--- src/rtl/boot_load_sequencer.sv ---
// Boot load sequencer: takes a program-length word from the UART word
// receiver, writes that many words into instruction memory, answers the host
// with an acknowledge or error byte, then starts the core and forwards every
// later word to the scan-data FIFO.
module boot_load_sequencer #(
  parameter int unsigned IMEM_DEPTH = 16384,
  parameter int unsigned ADDR_W     = 14,
  parameter logic [7:0]  ACK_BYTE   = 8'hAA,
  parameter logic [7:0]  ERR_BYTE   = 8'hEE
) (
  input  logic              clk,
  input  logic              reset,
  input  logic [31:0]       rword,
  input  logic              rword_ready,
  input  logic              ferr,
  output logic              imem_we,
  output logic [ADDR_W-1:0] imem_addr,
  output logic [31:0]       imem_wdata,
  output logic              fifo_we,
  output logic [31:0]       fifo_wdata,
  input  logic              fifo_full,
  output logic              tx_req,
  output logic [7:0]        tx_byte,
  input  logic              tx_busy,
  output logic              pc_start,
  output logic              rx_err,
  output logic [ADDR_W:0]   loaded_words
);

  typedef enum logic [2:0] {
    S_WAIT_LEN,
    S_LOAD,
    S_ACK,
    S_ERR,
    S_RUN
  } state_t;

  localparam logic [31:0]     DEPTH32  = 32'(IMEM_DEPTH);
  localparam logic [ADDR_W:0] CNT_ONE  = {{ADDR_W{1'b0}}, 1'b1};
  localparam logic [ADDR_W-1:0] ADDR_ONE = {{(ADDR_W-1){1'b0}}, 1'b1};

  state_t            state;
  logic [ADDR_W:0]   remaining;
  logic [ADDR_W:0]   len_q;
  logic [ADDR_W-1:0] addr;
  logic              len_ok;

  // A length is usable only if nonzero and no larger than the memory; the
  // full 32-bit compare makes any set upper bit a rejection.
  always_comb begin
    len_ok = (rword != '0) && (rword <= DEPTH32);
  end

  // Boot sequencing FSM with all outputs registered.
  always_ff @(posedge clk or negedge reset) begin
    if (!reset) begin
      state        <= S_WAIT_LEN;
      remaining    <= '0;
      len_q        <= '0;
      addr         <= '0;
      imem_we      <= 1'b0;
      imem_addr    <= '0;
      imem_wdata   <= '0;
      fifo_we      <= 1'b0;
      fifo_wdata   <= '0;
      tx_req       <= 1'b0;
      tx_byte      <= '0;
      pc_start     <= 1'b0;
      rx_err       <= 1'b0;
      loaded_words <= '0;
    end else begin
      imem_we <= 1'b0;
      fifo_we <= 1'b0;
      case (state)
        S_WAIT_LEN: begin
          if (rword_ready) begin
            if (ferr) begin
              rx_err  <= 1'b1;
              tx_req  <= 1'b1;
              tx_byte <= ERR_BYTE;
              state   <= S_ERR;
            end else if (!len_ok) begin
              tx_req  <= 1'b1;
              tx_byte <= ERR_BYTE;
              state   <= S_ERR;
            end else begin
              remaining <= rword[ADDR_W:0];
              len_q     <= rword[ADDR_W:0];
              addr      <= '0;
              state     <= S_LOAD;
            end
          end
        end
        S_LOAD: begin
          if (rword_ready) begin
            if (ferr) begin
              rx_err  <= 1'b1;
              tx_req  <= 1'b1;
              tx_byte <= ERR_BYTE;
              state   <= S_ERR;
            end else begin
              imem_we    <= 1'b1;
              imem_addr  <= addr;
              imem_wdata <= rword;
              remaining  <= remaining - CNT_ONE;
              // Address is held on the last word so a full-depth load never wraps.
              if (remaining == CNT_ONE) begin
                loaded_words <= len_q;
                tx_req       <= 1'b1;
                tx_byte      <= ACK_BYTE;
                state        <= S_ACK;
              end else begin
                addr <= addr + ADDR_ONE;
              end
            end
          end
        end
        S_ACK, S_ERR: begin
          if (rword_ready) begin
            rx_err <= 1'b1;
          end
          if (!tx_busy) begin
            tx_req <= 1'b0;
            if (state == S_ACK) begin
              pc_start <= 1'b1;
              state    <= S_RUN;
            end else begin
              state <= S_WAIT_LEN;
            end
          end
        end
        S_RUN: begin
          if (rword_ready) begin
            if (ferr || fifo_full) begin
              rx_err <= 1'b1;
            end else begin
              fifo_we    <= 1'b1;
              fifo_wdata <= rword;
            end
          end
        end
        default: state <= S_WAIT_LEN;
      endcase
    end
  end

endmodule

--- config.mk ---
export PLATFORM = ihp-sg13g2
export DESIGN_NAME = boot_load_sequencer
export DESIGN_NICKNAME = d
export VERILOG_FILES = /design/src/rtl/boot_load_sequencer.sv
export SDC_FILE = /design/constraint.sdc
export NUM_CORES = 1
export LEC_CHECK = 0
export BUFFER_PORTS_ARGS = -buffer_cell sg13g2_buf_2
export CAP_MARGIN = 20
export CORE_ASPECT_RATIO = 1.5
export CORE_MARGIN = 20
export CORE_UTILIZATION = 51
export DETAILED_ROUTE_END_ITERATION = 16
export PLACE_DENSITY = 0.73
export RECOVER_POWER = 25
export SLEW_MARGIN = 20
export SYNTH_ARGS = -nofsm -noshare
export SYNTH_HDL_FRONTEND = slang
export SYNTH_SLANG_ARGS = --single-unit
--- constraint.sdc ---
create_clock -name clk -period 1.95 [get_ports clk]
set_clock_uncertainty 0.15 [all_clocks]
set_input_delay 0.195 -clock clk [delete_from_list [all_inputs] [get_ports clk]]
set_output_delay 0.195 -clock clk [all_outputs]
set_load 0.02 [all_outputs]
# --- Word-level counts from Yosys, hierarchy flattened ---
# Cells that the tools add are included.
classes:
  mux: 49
  n_lt_le_gt_ge: 1
  addsub: 2
  n_reduce_logical: 20
  bitwise_logic: 4
  eq_ne: 19
op_table:
  columns: ["operator", "count"]
  rows:
  - ["14-bit two-way mux", 6]
  - ["15-bit two-way mux", 5]
  - ["8-bit two-way mux", 6]
  - ["32-bit by 15-bit less-or-equal comparator with 1-bit output (second input constant)", 1]
  - ["32-bit nonzero test", 1]
  - ["15-bit one-hot mux with 2 select lines", 1]
  - ["14-bit one-hot mux with 2 select lines", 1]
  - ["2-bit inequality test (second input constant)", 10]
  - ["1-bit two-way mux", 18]
  - ["3-bit two-way mux", 6]
  - ["6-bit AND reduction", 3]
  - ["8-bit one-hot mux with 2 select lines", 1]
  - ["15-bit by 1-bit == test with 1-bit output (second input constant)", 1]
  - ["15-bit by 1-bit subtractor with 15-bit output (second input constant)", 1]
  - ["14-bit by 1-bit adder with 14-bit output (second input constant)", 1]
  - ["3-bit one-hot mux with 4 select lines", 1]
  - ["5-bit AND reduction", 2]
  - ["3-bit AND reduction", 3]
  - ["4-bit AND reduction", 2]
  - ["7-bit AND reduction", 1]
  - ["3-bit by 2-bit == test with 1-bit output (second input constant)", 2]
  - ["3-bit inequality test (second input constant)", 2]
  - ["1-bit one-hot mux with 3 select lines", 2]
  - ["3-bit nonzero test", 2]
  - ["10 further kinds", 16]
word_totals:
  input_bits: 38
  regBits: 153
  wordCells: 109
  out_inout_bits: 106

# --- Longest topological paths before layout ---
# Gate-level depths: netlist (run 1).
logic_depth:
  ltp_word: 6
  depth_mapped: 11
  depth_no_buf: 7

# --- Worst setup path before layout (run 1) ---
# Ideal clock, no wire load.
synth_timing:
  path_kind: "input -> register"
  from: "input rword[0]"
  to: "register len_q[10]"
  arrival_ns: 1.210
  setup_ns: 0.118
  required_time_ns: 1.682
  slack_ns: 0.472
  path_stages: 7
  n_path_buf: 2
  cell_sequence: "nor4_1 -> nand4_1 -> xnor2_1 -> or4_1 -> buf_8 -> buf_16 -> mux2_1"
synth_between:
  elab_chain_cells: 3
  elab_cells_between_ends: 4
  classes_between: "1 x order compare; 3 x reduce/logical"
synth_lines:
  columns: ["item", "line", "rtl"]
  rows:
  - ["start: declaration", "13", "input logic [31:0] rword,"]
  - ["32-bit by 15-bit less-or-equal comparator with 1-bit output or 32-bit nonzero test (tied branches)", "51", "len_ok = (rword != '0) && (rword <= DEPTH32);"]
  - ["1-bit logical AND *", "51", null]
  - ["4-bit AND reduction (no line) *", null, null]
  - ["end signal: assignment", "88", "len_q <= rword[ADDR_W:0];"]
  - ["end: declaration", "44", "logic [ADDR_W:0] len_q;"]
# Mark *: on every way between the ends. The rest lies on a longest branch, timed or not.
# A chain may end at the register's enable or synchronous reset.

# --- Final worst setup path (run 1) ---
layout_timing:
  from: "input rword[10]"
  to: "register len_q[11]"
# The elaborated chain is that of the path after synthesis.

==> results of run 1 <==
==> synth_stat cells (2+ instances only) <==
| master | instances | area [µm²] |
|---|---|---|
| dfrbpq_1 | 147 | 7200 |
| and4_1 | 3 | 43.5 |
| nor3_2 | 2 | 32.7 |
| mux2_1 | 100 | 1810 |
| nor4_1 | 11 | 120 |
| nor3_1 | 8 | 72.6 |
| and3_1 | 2 | 25.4 |
| a221oi_1 | 3 | 43.5 |
| or4_1 | 5 | 72.6 |
| a21oi_1 | 29 | 263 |
| mux2_2 | 5 | 99.8 |
| nor2_1 | 19 | 138 |
| or3_1 | 2 | 25.4 |
| nand2_1 | 21 | 152 |
| or2_1 | 7 | 63.5 |
| o21ai_1 | 44 | 399 |
| a22oi_1 | 9 | 97.6 |
| nor2b_1 | 4 | 36.3 |
| nand2b_1 | 5 | 45.4 |
| buf_2 | 12 | 109 |
| buf_4 | 6 | 87.1 |
| nand3b_1 | 3 | 38.1 |
| and2_1 | 5 | 45.4 |
| nand4_1 | 10 | 109 |
| nand3_1 | 17 | 154 |
| a21o_1 | 7 | 88.9 |
| buf_1 | 22 | 160 |
| inv_1 | 13 | 70.8 |
==> flip-flops by register name (all words and copies together), names as in the netlist <==
name / flops
loaded_words: 15
len_q: 15
state: 3
fifo_we: 1
pc_start: 1
tx_req: 1
imem_we: 1
imem_addr: 14
rx_err: 1
imem_wdata: 32
addr: 14
tx_byte: 2
fifo_wdata: 32
remaining: 15
==> layer usage <==
layer	vias up	part of all wire [%]	wire, µm	global-route usage (%)
Metal2	2459	54	13800	24.6
Metal1	2536	-	-	-
Metal3	154	42	10600	13.3
Metal4	0	3.7	942	0.0361
Metal5	-	0	0	0
==> final timing paths <==
path,start,end,slack (ns),cells past startpoint
min in group asynchronous,reset,len_q[2],0.38,2
max,rword[10],len_q[11],0.12,9
max reg2reg,state[1],imem_wdata[13],0.26,6
min reg2reg,imem_addr[7],imem_addr[7],0.13,2
min,fifo_full,fifo_wdata[28],0.1,4
max in group asynchronous,reset,fifo_wdata[26],0.57,5
==> final cells by class <==
cell class                      instances  area (µm²)
Sequential cell                       147        7200
Fill cell                             989        7210
Multi-Input combinational cell        327        4070
Inverter                               14        81.6
Tie cell                                2        14.5
Clock inverter                         13        70.8
Clock buffer                           49        1500
Timing Repair Buffer                  246        2320
==> metrics by stage <==
| stage | std cells | setup slack [ns] |
|---|---|---|
| 2_1_floorplan | 532 | 0.472 |
| 3_3_place_gp | 699 | 0.248 |
| 3_5_place_dp | 699 | 0.157 |
| 4_1_cts | 798 | 0.155 |
| 5_1_grt | 798 | 0.0184 |
| 6_report | 798 | 0.123 |
==> cells in the final DEF (no fill, tap or decap), drive strengths merged, types with 2 or more instances in the layout <==
cell type      n
a22oi          9
nor4          12
nor2b          4
nand3         17
inv           27
and3           2
a221oi         3
dlygate4sd3   37
nand2b         6
nand2         22
tielo          2
mux2         105
or3            2
nor3          10
and2           5
o21ai         44
buf          258
dfrbpq       147
and4           3
a21o           7
or2            7
nor2          20
nand4         10
or4            5
a21oi         29
nand3b         3
==> tightest hold or removal path, stage by stage <==
cell and delay (ns):
buf_2 0.06, nor4_1 0.05, buf_1 0.12, mux2_1 0.12
==> cells by family (layout without fill, tap and decap cells) <==
logic type	Yosys count	count (layout)	synth area share [%]
flip-flops	147	147	61.1
AND/OR/NAND/NOR	128	128	10.5
AO/OA/AOI/OAI	92	92	7.57
buffers and inverters	56	322	4.30
XOR/XNOR	2	2	0.246
other	1	2	0.0616
multiplexers	105	105	16.2
==> power breakdown <==
part	internal [mW]	switching, mW
sequential	5.11	0.340
clock	2.45	1.08
combinational	0.817	1.09
total	8.38	2.52
==> flow_metrics.tcl, run 1 <==
set metrics [dict create \
    slew-limit-headroom_pct 89.1 \
    fp-row-count 48 \
    synth_seq_area_share_pct 61.1 \
    post-route-period-util_pct 93.7 \
    final_util_pct 67.9 \
    routedWlPerCell_um 31.7 \
    ys.flop_type "dfrbpq_1" \
    clockBufferDepth 3 \
    crit_family "buffers and inverters" \
    cts_hold_buf 37 \
    n_antenna_cell 0 \
    place_area_um2 13200 \
    drt_iter0_drc 325 \
    ir_worst_vdd_mv 11.6 \
    yosys_register_bits 147 \
    post-route-min-period_ns 1.83 \
    grt_pass1_vias 5384 \
    leakage_nw 583 \
    rsz0062_at_grt "no" \
    dp_hpwl_um 18200 \
    io_buffers 141 \
    initial_utilization_pct 52.4 \
    status "finished, violations left" \
    drive_gt1_share_pct 20.2 \
    start_kind "input pin" \
    synth.distinct_cells 38 \
    route.antenna.remaining_nets 0 \
    totalWireLength_um 25300 \
    setup_tns_ns 0 \
    finalPower_mw 10.9 \
    area_growth_pct 29.5 \
    clk_latency_ns 0.37 \
    grt_pass1_wl_um 38700 \
    vias_per_cell 6.45 \
    place.gp.congestion 0.526 \
    critPathRequiredTime_ns 2.05 \
    hold_slack_ns 0.0972 \
    numClockSinks 147 \
    drc_errors 0 \
    io_pins 144 \
    max_stage_delay_ns 0.37 \
    via_count 5149 \
    cts_made_buffers 49 \
    path_buf_inv 4 \
    cts.reportedPaths.clkPinSlew_ns 0.03 \
    crit_top_cell "buf_2" \
    grt_usage_pct 9.21 \
    antenna_found_initial 0 \
    htree_levels 5 \
    critPathCaptureType "register" \
    synth_warnings 1 \
    power.density_nw_per_um2 714 \
    cts_setup_buffers 0 \
    fmax_mhz 547 \
    cp.arrival_ns 1.92 \
    worstHoldPathType "in2reg" \
    violations "fanout limit" \
    postSynthCellCount 531 \
    die_h_um 226 \
    critPathSlowestCell "dlygate4sd3_1" \
    postCtsResizedCells 0 \
    avgSynthCellArea_um2 22.2 \
    worst_pin_slew_ns 0.274 \
    die_w_um 164 \
    grt-ovfl-total 0 \
    path_cells "dlygate4sd3_1 > buf_2 > nor4_1 > buf_1 > nand4_1 > xnor2_1 > or4_1 > buf_2 > mux2_1" \
    firstDrtPassIters 4 \
    drv_fanout 1 \
    core-area_um2 22500 \
    design.die.area_um2 37100 \
    final_max_slew_viol_count 0 \
    nets 825 \
    cts_tree "done" \
    grt_max_degree 17 \
    hold_viol_final 0 \
    critical_path_class "in2reg" \
    crit_fanout 7 \
    synth_area_um2 11800 \
    n_tap_cell 0 \
    drv_cap 0 \
    post-route-cell-area_um2 15300 \
    setup_viol 0 \
    root_buffer "buf_8" \
]
(Power assumes the default switching activity.)
==> run 2: changes to the inputs <==
- ABC_AREA: not set -> 1
- MAX_ROUTING_LAYER: not set -> Metal4
==> run 2 against run 1 <==
  * The flow still finishes with violations (fanout limit)
  * Wire length grew 7.2%
  * Register-to-register slack worse by 0.06 ns
  * Clock-buffer cell count unchanged
  * Sequential power rose by 7.2%
  * Die area decreased by 0.41%
  * Highest routed layer unchanged
==> flow_metrics.tcl, run 2 <==
set metrics [dict create \
    nFillCells 1023 \
    post-route-period-util_pct 93.4 \
    area_growth_pct 31.3 \
    reg2regPathDepth 10 \
    hold_viol_final 0 \
    design.die.area_um2 37000 \
    p_switching_mw 2.96 \
    crit_fanout 8 \
    r2r-end "imem_wdata[5]" \
    synth_area_um2 11700 \
    antenna_found_initial 0 \
    nets 987 \
    status "finished, violations left" \
    grt_max_degree 17 \
    hold_depth 1 \
    final_util_pct 68.7 \
    cts.reportedPaths.clkPinSlew_ns 0.03 \
    seq_power_share_pct 50.0 \
    dp_cells 860 \
    ys.flop_type "dfrbpq_1" \
    synth_seq_area_share_pct 61.4 \
    hold_start "rx_err" \
    fmax_mhz 549 \
    clkPwrFrac_pct 30.2 \
    fin_ws_ns 0.128 \
    rsz0062_at_grt "no" \
    n_tap_cell 0 \
    power.density_nw_per_um2 759 \
    drv_fanout 1 \
    postSynthCellCount 683 \
    post-route-min-period_ns 1.82 \
    metal3_length_um 10900 \
    max_stage_delay_ns 0.38 \
    setup_viol 0 \
    numClockSinks 147 \
    ir_worst_vdd_mv 10.3 \
    dp_hpwl_um 20300 \
    n_antenna_cell 0 \
    wl_metal4_um 1430 \
    synth.top_cell.area_share_pct 61.4 \
    synth_warnings 1 \
    post-place-ws_ns -0.0696 \
    cts_made_buffers 49 \
    slew-limit-headroom_pct 88.2 \
    cp.arrival_ns 1.92 \
    largestRegisters "fifo_wdata: 32 flops, imem_wdata: 32 flops" \
    drt_iter0_drc 406 \
    cts_tree "done" \
    worstHoldPathType "reg2reg" \
    final_cells 960 \
    reg2reg_from "state[2]" \
    clk_latency_ns 0.38 \
    drv_cap 0 \
    critPathRequiredTime_ns 2.05 \
    grt_pass1_wl_um 41500 \
    yosys_register_bits 147 \
    final_max_slew_viol_count 0 \
    die_w_um 164 \
    critPathSlowestCell "dlygate4sd3_1" \
    route.antenna.remaining_nets 0 \
    crit_top_cell "nand2_1" \
    drc_errors 0 \
    root_buffer "buf_8" \
    via_count 5849 \
    place.gp.congestion 0.697 \
    path_cells "dlygate4sd3_1 > buf_2 > nor2_1 > nand2_1 > nor2_1 > nand2_1 > nand2_1 > nand3_1 > nand2_1 > nand2_2 > nor2b_1 > buf_1 > nand2_1 > nand2_1 > nand2_1" \
    critPathCaptureType "register" \
    avgSynthCellArea_um2 17.2 \
    leakage_nw 559 \
    rrSetupSlack_ns 0.20 \
    seqCellArea_um2 7200 \
    io_pins 144 \
    grt-ovfl-total 0 \
    yosysMostFrequentCell "dfrbpq_1" \
    synthTopCellsByArea "dfrbpq_1 61%, nor2_1 8.3%, a21oi_1 7.1%" \
    synth_common_cells "147 x dfrbpq_1, 134 x nor2_1, 92 x a21oi_1, 64 x inv_1, 61 x nand2_1" \
    metal2Wirelength_um 14800 \
    final_common_cell "dfrbpq_1" \
    drive_gt1_share_pct 18.9 \
    totalWireLength_um 27100 \
    grt_pass1_vias 5816 \
    firstDrtPassIters 5 \
    clockBufferDepth 3 \
    layout_common_cells "147 x dfrbpq_1, 134 x nor2_1, 111 x buf_2, 100 x buf_1, 92 x a21oi_1" \
    worst_pin_slew_ns 0.297 \
    start_kind "input pin" \
    htree_levels 5 \
    combPwrFrac_pct 19.8 \
    vias_per_cell 6.09 \
    routedWlPerCell_um 28.3 \
    synth.distinct_cells 29 \
    yosys.area.top_type "dfrbpq_1" \
    p_sw_share_pct 25.3 \
    violations "fanout limit" \
    core-area_um2 22400 \
    initial_utilization_pct 52.4 \
    internal_power_mw 8.72 \
    multi_input_area_um2 3820 \
    fp-row-count 48 \
    place_area_um2 13300 \
    post-route-cell-area_um2 15400 \
    grt_usage_pct 13.7 \
    hold_end "rx_err" \
    io_buffers 141 \
    setup_tns_ns 0 \
    critical_path_class "in2reg" \
    die_h_um 226 \
]
## run 2: cell types whose count changed after synthesis, sizes merged, moves of 45 or more
cell | previous run | this run
a21oi | 29 | 93
inv | 14 | 67
mux2 | 105 | 20
nand2 | 22 | 67
nor2 | 20 | 139
## run 2: critical path, delay by kind of cell
kind          cells  cell delay [ns]
simple gates     12             1.05
buf+inv           3             0.67
## run 2: cell type report
type,instances,area share [%]
flip-flops and latches,147,46.8
multi-input cells,430,24.8
repair buffers,252,15.6
clock buffers,49,9.78
inverters,67,2.41
clock inverters,13,0.460
tie cells,2,0.0943
## run 2: what timing repair did
action	4_1_cts	5_1_grt
setup buffers	0	1
resized for setup	0	1
hold endpoints to repair	90	0
hold buffers	37	0
setup endpoints to repair	0	14
## run 2: worst max path at each step
stage               startpoint        end  slack [ns]  cells past startpoint
floorplan            rword[11]    addr[5]        0.57                     13
global placement     rword[27]  len_q[12]       -0.02                      9
detailed placement   rword[27]   len_q[9]       -0.07                      9
CTS                  rword[11]   len_q[0]        0.02                     12
global route          rword[3]   addr[13]        0.03                     15
finish                rword[3]   addr[13]        0.13                     15
## run 2: cells by family after synthesis
group | share of synthesized area (%)
AND/OR/NAND/NOR | 17.6
AO/OA/AOI/OAI | 11.5
flip-flops | 61.4
buffers and inverters | 5.90
multiplexers | 3.10
XOR/XNOR | 0.372
other | 0.0619
## run 2: routing by layer
| metal | GRT usage (%) | vias to the layer above | share of wire (%) |
|---|---|---|---|
| Metal1 | - | 2896 | - |
| Metal2 | 27.3 | 2724 | 55 |
| Metal3 | 13.8 | 229 | 40 |
| Metal4 | 0.0845 | 0 | 5.3 |
| Metal5 | - | - | 0 |
## run 2: power by group through the flow
stage,combinational [mW],sequential [mW],clock (mW)
floorplan,0.908,6.18,0
global placement,2.25,5.84,0
detailed placement,2.32,5.86,0
CTS,2.38,5.84,3.54
global route,2.54,5.92,3.69
finish,2.31,5.84,3.53
## run 2: through the flow
| step | hold slack, ns | power, mW |
|---|---|---|
| after floorplan | 0.116 | 7.09 |
| after global placement | 0.126 | 8.09 |
| final | 0.140 | 11.7 |
| after CTS | 0.141 | 11.8 |
| after detailed placement | 0.133 | 8.18 |
| after global routing | 0.152 | 12.2 |
